## src/rtl/sd_access_arbiter_pkg.sv

```systemverilog
// rtl/sd_access_arbiter_pkg.sv - shared states, client indices and defaults for the SD access arbiter
package sd_access_arbiter_pkg;
   typedef enum logic [1:0] {
      ST_IDLE  = 2'b00,
      ST_ISSUE = 2'b01,
      ST_BUSY  = 2'b11,
      ST_DONE  = 2'b10
   } arb_state_t;

   localparam int CLIENT_ASSET    = 0;
   localparam int CLIENT_SCORE_RD = 1;
   localparam int CLIENT_SCORE_WR = 2;

   localparam int DEFAULT_TIMEOUT = 1024;

   function automatic int ptr_next(input int idx, input int n);
      return (idx + 1 >= n) ? 0 : idx + 1;
   endfunction
endpackage

```

## src/rtl/sd_access_arbiter_rr_pick.sv

```systemverilog
// rtl/sd_access_arbiter_rr_pick.sv - combinational round-robin selector, first request at or after the pointer
module sd_access_arbiter_rr_pick
   import sd_access_arbiter_pkg::*;
#(
   parameter int N     = 3,
   parameter int IDX_W = 2
) (
   input  logic [N-1:0]     i_req,
   input  logic [IDX_W-1:0] i_ptr,
   output logic [N-1:0]     o_onehot,
   output logic [IDX_W-1:0] o_idx,
   output logic             o_valid
);
   int w_j;

   always_comb begin
      o_onehot = '0;
      o_idx    = '0;
      o_valid  = 1'b0;
      w_j      = 0;
      for (int k = 0; k < N; k++) begin
         w_j = (int'(i_ptr) + k) % N;
         if (!o_valid && i_req[w_j[IDX_W-1:0]]) begin
            o_valid                 = 1'b1;
            o_onehot[w_j[IDX_W-1:0]] = 1'b1;
            o_idx                   = w_j[IDX_W-1:0];
         end
      end
   end
endmodule

```

## src/rtl/sd_access_arbiter.sv

```systemverilog
// rtl/sd_access_arbiter.sv - round-robin owner of the SD controller request/busy handshake
module sd_access_arbiter
   import sd_access_arbiter_pkg::*;
#(
   parameter int N_CLIENTS = 3,
   parameter int ADDR_W    = 32,
   parameter int DATA_W    = 16,
   parameter int TIMEOUT   = DEFAULT_TIMEOUT
) (
   input  logic                          CLK,
   input  logic                          RESET,
   input  logic [N_CLIENTS-1:0]          REQ,
   input  logic [N_CLIENTS-1:0]          REQ_WRITE,
   input  logic [N_CLIENTS*ADDR_W-1:0]   REQ_ADDR,
   input  logic [N_CLIENTS*DATA_W-1:0]   REQ_WDATA,
   output logic [N_CLIENTS-1:0]          GRANT,
   output logic [N_CLIENTS-1:0]          DONE,
   output logic [N_CLIENTS-1:0]          ERROR,
   output logic [DATA_W-1:0]             RDATA,
   input  logic                          SD_HAS_INITIALIZED,
   input  logic                          SD_IS_WRITING,
   input  logic                          SD_IS_READING,
   input  logic [DATA_W-1:0]             SD_READ_DATA,
   output logic                          SD_TO_WRITE,
   output logic                          SD_TO_READ,
   output logic [ADDR_W-1:0]             SD_ADDRESS,
   output logic [DATA_W-1:0]             SD_WRITE_DATA
);
   localparam int IDX_W = (N_CLIENTS > 1) ? $clog2(N_CLIENTS) : 1;
   localparam int CNT_W = $clog2(TIMEOUT + 1);

   arb_state_t           r_state;
   logic [IDX_W-1:0]     r_ptr;
   logic [IDX_W-1:0]     r_owner;
   logic                 r_write;
   logic [CNT_W-1:0]     r_tcnt;

   logic [N_CLIENTS-1:0] w_onehot;
   logic [IDX_W-1:0]     w_idx;
   logic                 w_valid;
   logic                 w_busy;
   logic                 w_accept;
   logic [IDX_W-1:0]     w_ptr_next;

   sd_access_arbiter_rr_pick #(
      .N     (N_CLIENTS),
      .IDX_W (IDX_W)
   ) u_rr_pick (
      .i_req    (REQ),
      .i_ptr    (r_ptr),
      .o_onehot (w_onehot),
      .o_idx    (w_idx),
      .o_valid  (w_valid)
   );

   // Only the busy flag matching the latched op advances the handshake.
   assign w_busy     = r_write ? SD_IS_WRITING : SD_IS_READING;
   assign w_accept   = w_valid && SD_HAS_INITIALIZED && !SD_IS_WRITING && !SD_IS_READING;
   assign w_ptr_next = IDX_W'(ptr_next(int'(r_owner), N_CLIENTS));

   always_ff @(posedge CLK) begin
      if (RESET) begin
         r_state       <= ST_IDLE;
         r_ptr         <= IDX_W'(CLIENT_ASSET);
         r_owner       <= '0;
         r_write       <= 1'b0;
         r_tcnt        <= '0;
         GRANT         <= '0;
         DONE          <= '0;
         ERROR         <= '0;
         RDATA         <= '0;
         SD_TO_WRITE   <= 1'b0;
         SD_TO_READ    <= 1'b0;
         SD_ADDRESS    <= '0;
         SD_WRITE_DATA <= '0;
      end else begin
         DONE  <= '0;
         ERROR <= '0;
         case (r_state)
            ST_IDLE: begin
               if (w_accept) begin
                  r_owner       <= w_idx;
                  r_write       <= REQ_WRITE[w_idx];
                  SD_ADDRESS    <= REQ_ADDR[w_idx*ADDR_W +: ADDR_W];
                  SD_WRITE_DATA <= REQ_WDATA[w_idx*DATA_W +: DATA_W];
                  GRANT         <= w_onehot;
                  SD_TO_WRITE   <= REQ_WRITE[w_idx];
                  SD_TO_READ    <= !REQ_WRITE[w_idx];
                  r_tcnt        <= '0;
                  r_state       <= ST_ISSUE;
               end
            end
            ST_ISSUE: begin
               if (w_busy) begin
                  SD_TO_WRITE <= 1'b0;
                  SD_TO_READ  <= 1'b0;
                  r_state     <= ST_BUSY;
               end else if (r_tcnt == CNT_W'(TIMEOUT - 1)) begin
                  ERROR       <= GRANT;
                  GRANT       <= '0;
                  SD_TO_WRITE <= 1'b0;
                  SD_TO_READ  <= 1'b0;
                  r_ptr       <= w_ptr_next;
                  r_state     <= ST_IDLE;
               end else begin
                  r_tcnt <= r_tcnt + 1'b1;
               end
            end
            ST_BUSY: begin
               if (!w_busy) begin
                  if (!r_write) begin
                     RDATA <= SD_READ_DATA;
                  end
                  DONE    <= GRANT;
                  r_state <= ST_DONE;
               end
            end
            ST_DONE: begin
               GRANT   <= '0;
               r_ptr   <= w_ptr_next;
               r_state <= ST_IDLE;
            end
            default: r_state <= ST_IDLE;
         endcase
      end
   end
endmodule

```

## config.mk

```make
export PLATFORM = ihp-sg13g2
export DESIGN_NAME = sd_access_arbiter
export DESIGN_NICKNAME = d
export VERILOG_FILES = /design/src/rtl/sd_access_arbiter_pkg.sv /design/src/rtl/sd_access_arbiter_rr_pick.sv /design/src/rtl/sd_access_arbiter.sv
export SDC_FILE = /design/constraint.sdc
export NUM_CORES = 1
export LEC_CHECK = 0
export BUFFER_PORTS_ARGS = -buffer_cell sg13g2_buf_4
export CELL_PAD_IN_SITES_DETAIL_PLACEMENT = 0
export CELL_PAD_IN_SITES_GLOBAL_PLACEMENT = 1
export CORE_MARGIN = 35
export CORE_UTILIZATION = 41
export DETAILED_ROUTE_END_ITERATION = 10
export PLACE_DENSITY_LB_ADDON = 0.1
export SKIP_LAST_GASP = 1
export SYNTH_ARGS = -nofsm -noshare
export SYNTH_HDL_FRONTEND = slang
export SYNTH_SLANG_ARGS = --single-unit
```

## constraint.sdc

```tcl
create_clock -name CLK -period 2.49 [get_ports CLK]
set_input_delay 0.249 -clock CLK [delete_from_list [all_inputs] [get_ports CLK]]
set_output_delay 0.249 -clock CLK [all_outputs]
set_load 0.05 [all_outputs]
```

==> impl_metrics.py, run 1 <==
metrics = {
    "clock_network": {
        "cts_buffers": 17,
        "clk_pin_slew_ns": 0.03,
        "cts-root-buf": "buf_8",
        "htree_levels": 4,
        "cts_resized": 0,
        "cts_hold_buf": 0,
        "post-cts-setup-buffers": 0,
        "clk_latency_ns": 0.31,
        "cts_tree": "built",
        "cts_sinks": 93,
        "cts_max_path_buffers": 2,
    },
    "synth": {
        "syn_area_sq_mm": 0.00954,
        "synthCells": 598,
        "yosys.area.top_type_share": 0.478,
        "synth_ff_type": "dfrbpq_1",
        "yosys.area.top_type": "dfrbpq_1",
        "synth.distinct_cells": 34,
        "synth-seq-area-share": 0.478,
        "yosysWarnings": 1,
        "avgSynthCellArea_sq_um": 15.9,
        "synth_area_leaders": "dfrbpq_1, o21ai_1, a221oi_1",
        "synth_seq_cells": 93,
    },
    "routing": {
        "drtIter0Drc": 274,
        "wl_per_cell_um": 31.9,
        "vias": 5452,
        "vias_per_cell": 5.67,
        "drtAntennaViolNets": 0,
        "wl_mm": 30.7,
        "drc_errors": 0,
        "firstDrtPassIters": 4,
    },
    "finish": {
        "drive_above_1_share": 0.285,
        "synthToLayoutAreaGrowth_pct": 50.2,
        "antenna_cells": 0,
        "fin_cells": 961,
        "fin_area_sq_mm": 0.0143,
        "final_common_cell": "buf_4",
        "fin_nets": 1131,
        "fin_util": 0.638,
        "most-common-layout-cells": "buf_4, o21ai_1, dfrbpq_1, tiehi, nand2_1",
    },
    "placed_design": {
        "numPortBuffers": 245,
        "placed_cell_area_sq_mm": 0.0136,
        "place.gp.congestion": 0.606,
        "dp_hpwl_mm": 26.6,
        "dp_cells": 941,
    },
    "critical_path": {
        "crit_type": "reg -> reg",
        "rr_endpoint": "SD_WRITE_DATA[8]",
        "cp_max_fo": 8,
        "arrival_ns": 1.83,
        "r2r_cells": 7,
        "required_ns": 2.65,
        "r2r_start": "r_ptr[1]",
        "cp-end-kind": "flip-flop",
        "start_kind": "flip-flop",
        "r2r_setup_slack_ns": 0.82,
    },
    "sta": {
        "fin_tns_setup_ns": 0,
        "rsz0062_at_grt": "no",
        "finalCritPeriodShare": 0.670,
        "finClkSkew_ns": 0.0162,
        "fmax_ghz": 0.599,
        "hold_violations": 0,
        "drv_fanout": 1,
        "setup_viol": 0,
        "tightest_slew_ns": 0.592,
        "relSlewSlack": 0.764,
        "slew_violations": 0,
        "fin_crit_ns": 1.67,
    },
    "floorplanning": {
        "initial_core_util": 0.425,
        "die_h_um": 223,
        "nWellTaps": 0,
        "rows": 39,
        "die-area_sq_mm": 0.0495,
        "ios": 246,
        "fp.coreArea_sq_mm": 0.0224,
        "die_w_um": 223,
    },
    "worst_hold_path": {
        "holdCritStartpoint": "SD_READ_DATA[4]",
        "min_to": "RDATA[4]",
        "whs_path_depth": 3,
        "hp-class": "in -> reg",
    },
    "pwr": {
        "p_per_area_mw_per_mm2": 276,
        "p_leak_nw": 616,
        "ir_worst_vdd_uv": 4000,
    },
    "global_routing": {
        "grt_usage": 0.0819,
        "antenna_found_initial": 0,
        "grt_pass1_vias": 5748,
        "grt_max_degree": 17,
        "grt_overflow": 0,
        "grt_pass1_wl_mm": 43.6,
    },
    "run_status": {
        "outcome": "finished, violations left",
        "violations": "fanout limit",
    },
    "job": {
        "maxCapViolCount": 0,
    },
}
stage by stage:
stage	worst slack, ns	power, W	hold slack (ns)
after floorplan	1.27	0.00231	0.262
after global placement	0.707	0.00253	0.275
after detailed placement	0.625	0.00254	0.279
after CTS	0.818	0.00397	0.0915
after global routing	0.659	0.00406	0.0733
final	0.821	0.00395	0.115
sequential cells by signal, indices dropped and copies added, names as in the netlist:
name / flops
SD_TO_WRITE: 1
SD_TO_READ: 1
r_owner: 2
r_ptr: 2
DONE: 3
RDATA: 16
r_tcnt: 11
SD_ADDRESS: 32
GRANT: 3
ERROR: 3
SD_WRITE_DATA: 16
r_write: 1
r_state: 2
worst max-delay path by stage:
stage                         from                 to  cells past startpoint
after global routing      r_ptr[1]   SD_WRITE_DATA[8]                      7
final                     r_ptr[1]   SD_WRITE_DATA[8]                      7
after CTS                 r_ptr[1]   SD_WRITE_DATA[8]                      7
after detailed placement    REQ[2]  SD_WRITE_DATA[10]                      8
after floorplan            r_write          r_tcnt[7]                      7
after global placement      REQ[2]  SD_WRITE_DATA[14]                      8
kinds of logic (layout without fill, tap and decap cells):
kind of cell           count (synthesis)  in the layout  synth area share
AO/OA/AOI/OAI                        201            201             0.223
XOR/XNOR                               1              1           0.00152
buffers and inverters                 70            341            0.0774
flip-flops                            93             93             0.478
multiplexers                           6              6            0.0116
other                                  1             93          0.000761
AND/OR/NAND/NOR                      226            226             0.208
routing by layer:
metal,up-vias,wire [um],global-route usage
Metal1,2832,-,-
Metal2,2513,15300,0.190
Metal3,107,14500,0.138
Metal4,0,874,0.00583
Metal5,-,0,0
report_power, final:
group | total (W) | switching [W] | internal [W]
clock | 0.00143 | 0.000461 | 0.000965
combinational | 0.000440 | 0.000220 | 0.000220
sequential | 0.00208 | 0.0000147 | 0.00207
area by class of cell:
type,count,area (sq um)
Multi-Input combinational cell,434,4230
Fill cell,1160,8110
Timing Repair Buffer,308,4020
Clock inverter,3,16.3
Sequential cell,93,4560
Tie cell,93,675
Inverter,13,72.6
Clock buffer,17,749
Yosys cell counts, types with 4 or more instances:
cell type,n
a22oi_1,4
buf_8,8
o21ai_1,106
nor2_1,12
nor3_1,8
nor2b_1,5
inv_1,12
buf_1,18
a21oi_1,35
nand3b_1,5
nand2_1,92
nand3_1,8
a21o_1,4
dfrbpq_1,93
buf_2,19
a221oi_1,52
and2_1,60
mux2_1,5
buf_4,12
nand2b_1,12
nand4_1,5
critical path: stages, from the launching register on:
cell and delay, ns:
dfrbpq_1 0.24, nand2b_1 0.14, a21oi_1 0.10, o21ai_1 0.31, buf_1 0.27, buf_1 0.22, a221oi_1 0.16, o21ai_1 0.12
Note: power is estimated with default switching activity, not from simulation.
==> run 2: changes to the inputs <==
--- a/config.mk
+++ b/config.mk
@@ -9,7 +9,7 @@
 export CELL_PAD_IN_SITES_DETAIL_PLACEMENT = 0
 export CELL_PAD_IN_SITES_GLOBAL_PLACEMENT = 1
 export CORE_MARGIN = 35
-export CORE_UTILIZATION = 41
+export CORE_UTILIZATION = 34
 export DETAILED_ROUTE_END_ITERATION = 10
 export PLACE_DENSITY_LB_ADDON = 0.1
 export SKIP_LAST_GASP = 1
==> constraint.sdc (replaced) <==
create_clock -name CLK -period 1.5 [get_ports CLK]
set_input_delay 0.15 -clock CLK [delete_from_list [all_inputs] [get_ports CLK]]
set_output_delay 0.15 -clock CLK [all_outputs]
set_load 0.05 [all_outputs]
==> impl_metrics.py, run 2 (same netlist as run 1, synthesis figures left out) <==
metrics = {
    "floorplanning": {
        "nWellTaps": 0,
        "die-area_sq_mm": 0.0564,
        "die_w_um": 237,
        "die_h_um": 237,
        "initial_core_util": 0.351,
        "ios": 246,
        "fp.coreArea_sq_mm": 0.0272,
        "rows": 43,
    },
    "global_routing": {
        "grt_max_degree": 17,
        "grt_usage": 0.0749,
        "grt_pass1_wl_mm": 45.2,
        "grt_overflow": 0,
        "antenna_found_initial": 0,
        "grt_pass1_vias": 5972,
    },
    "critical_path": {
        "cp_max_fo": 8,
        "r2r_start": "r_ptr[1]",
        "slowest_delay_ns": 0.22,
        "r2r_setup_slack_ns": 0.15,
        "start_kind": "flip-flop",
        "r2r_cells": 8,
        "rr_endpoint": "SD_ADDRESS[31]",
        "required_ns": 1.68,
        "cpMaxStageDelayCell": "dfrbpq_1",
        "path_cells": "nand2b_1, a21oi_1, o21ai_1, buf_8, buf_1, buf_1, a221oi_1, o21ai_1",
        "crit_type": "reg -> reg",
        "cp-end-kind": "flip-flop",
        "arrival_ns": 1.53,
    },
    "clock_network": {
        "cts_resized": 0,
        "htree_levels": 4,
        "cts-root-buf": "buf_8",
        "clk_pin_slew_ns": 0.03,
        "cts_sinks": 93,
        "clk_latency_ns": 0.30,
        "post-cts-setup-buffers": 0,
        "cts_max_path_buffers": 2,
        "cts_tree": "built",
        "cts_buffers": 17,
        "cts_hold_buf": 2,
    },
    "finish": {
        "largest-register": "SD_ADDRESS",
        "reg_top3": "SD_ADDRESS: 32 flops, RDATA: 16 flops, SD_WRITE_DATA: 16 flops",
        "antenna_cells": 0,
        "fillers": 1579,
        "synthToLayoutAreaGrowth_pct": 53.4,
        "fin_nets": 1160,
        "drive_above_1_share": 0.285,
        "most-common-layout-cells": "buf_4, o21ai_1, dfrbpq_1, tiehi, nand2_1",
        "final_common_cell": "buf_4",
        "largest_reg_flops": 32,
    },
    "sta": {
        "fin_crit_ns": 1.35,
        "relSlewSlack": 0.871,
        "fin_tns_setup_ns": 0,
        "hold_violations": 0,
        "finalCritPeriodShare": 0.901,
        "drv_fanout": 1,
        "slew_violations": 0,
        "finClkSkew_ns": 0.00311,
        "tightest_slew_ns": 0.324,
        "fmax_ghz": 0.740,
        "rsz0062_at_grt": "no",
        "setup_viol": 0,
    },
    "routing": {
        "firstDrtPassIters": 4,
        "vias": 5478,
        "drtIter0Drc": 296,
        "wl_per_cell_um": 31.8,
        "wl_metal2_mm": 15.7,
        "drtAntennaViolNets": 0,
        "wl_mm": 31.5,
        "wl_metal4_um": 597,
        "wl_metal3_mm": 15.1,
        "vias_per_cell": 5.53,
        "drc_errors": 0,
    },
    "placed_design": {
        "dp_hpwl_mm": 27.6,
        "numPortBuffers": 245,
        "place.gp.congestion": 0.604,
    },
    "pwr": {
        "power_w": 0.00656,
        "ir_worst_vdd_uv": 12700,
        "p_per_area_mw_per_mm2": 449,
        "p_leak_nw": 887,
    },
    "job": {
        "maxCapViolCount": 0,
    },
    "worst_hold_path": {
        "min_to": "r_state[0]",
        "holdCritStartpoint": "RESET",
        "whs_path_depth": 2,
        "hp-class": "in -> reg",
    },
    "run_status": {
        "outcome": "finished, violations left",
        "violations": "fanout limit",
    },
}
-- run 2: cell count changes in the layout (fill, tap and decap cells not counted), sizes merged --
cell	before	now
dlygate4sd3	0	4
buf	325	350
-- run 2: metal layers --
layer | up-vias | track usage | share of wire
Metal1 | 2886 | - | -
Metal2 | 2500 | 0.172 | 0.50
Metal3 | 92 | 0.130 | 0.48
Metal4 | 0 | 0.00217 | 0.019
Metal5 | - | 0 | 0
-- run 2: layout make-up --
cell class              count  area [sq um]  share of cell area
flip-flops and latches     93          4560               0.311
repair buffers            337          4320               0.296
multi-input cells         434          4230               0.290
clock buffers              17           749              0.0512
tie cells                  93           675              0.0461
inverters                  13          72.6             0.00496
clock inverters             3          16.3             0.00112
-- run 2: worst max-delay path by stage --
stage / startpoint / end / slack (ns)
after floorplan: r_write / r_tcnt[7] / 0.28
after global placement: REQ[2] / SD_ADDRESS[20] / 0.18
after detailed placement: r_ptr[1] / SD_ADDRESS[31] / 0.15
after CTS: r_ptr[1] / SD_ADDRESS[31] / 0.15
after global routing: r_ptr[1] / SD_ADDRESS[2] / 0.04
final: r_ptr[1] / SD_ADDRESS[31] / 0.15
-- run 2: report_power, final --
| part | internal [W] | switching [W] | total [W] |
|---|---|---|---|
| registers | 0.00343 | 0.0000243 | 0.00346 |
| clock network | 0.00160 | 0.000745 | 0.00235 |
| logic | 0.000386 | 0.000375 | 0.000761 |
| total | 0.00542 | 0.00114 | 0.00656 |
-- run 2: critical path, delay by kind of cell, from the launching register on --
kind / cells / cell delay [ns]
AO/OA/AOI/OAI: 4 / 0.50
buffers and inverters: 3 / 0.35
flip-flops: 1 / 0.22
AND/OR/NAND/NOR: 1 / 0.15
-- run 2: through the flow --
step	setup WS (ns)	area (sq um)	hold WS [ns]	instances	utilization
after global routing	0.0385	14600	0.000485	990	0.539
after floorplan	0.284	10200	0.256	690	-
after global placement	0.176	13800	0.276	966	0.508
after CTS	0.152	14600	0.0000331	988	0.538
final	0.148	14600	0.0140	990	0.539
after detailed placement	0.148	13800	0.278	966	0.508
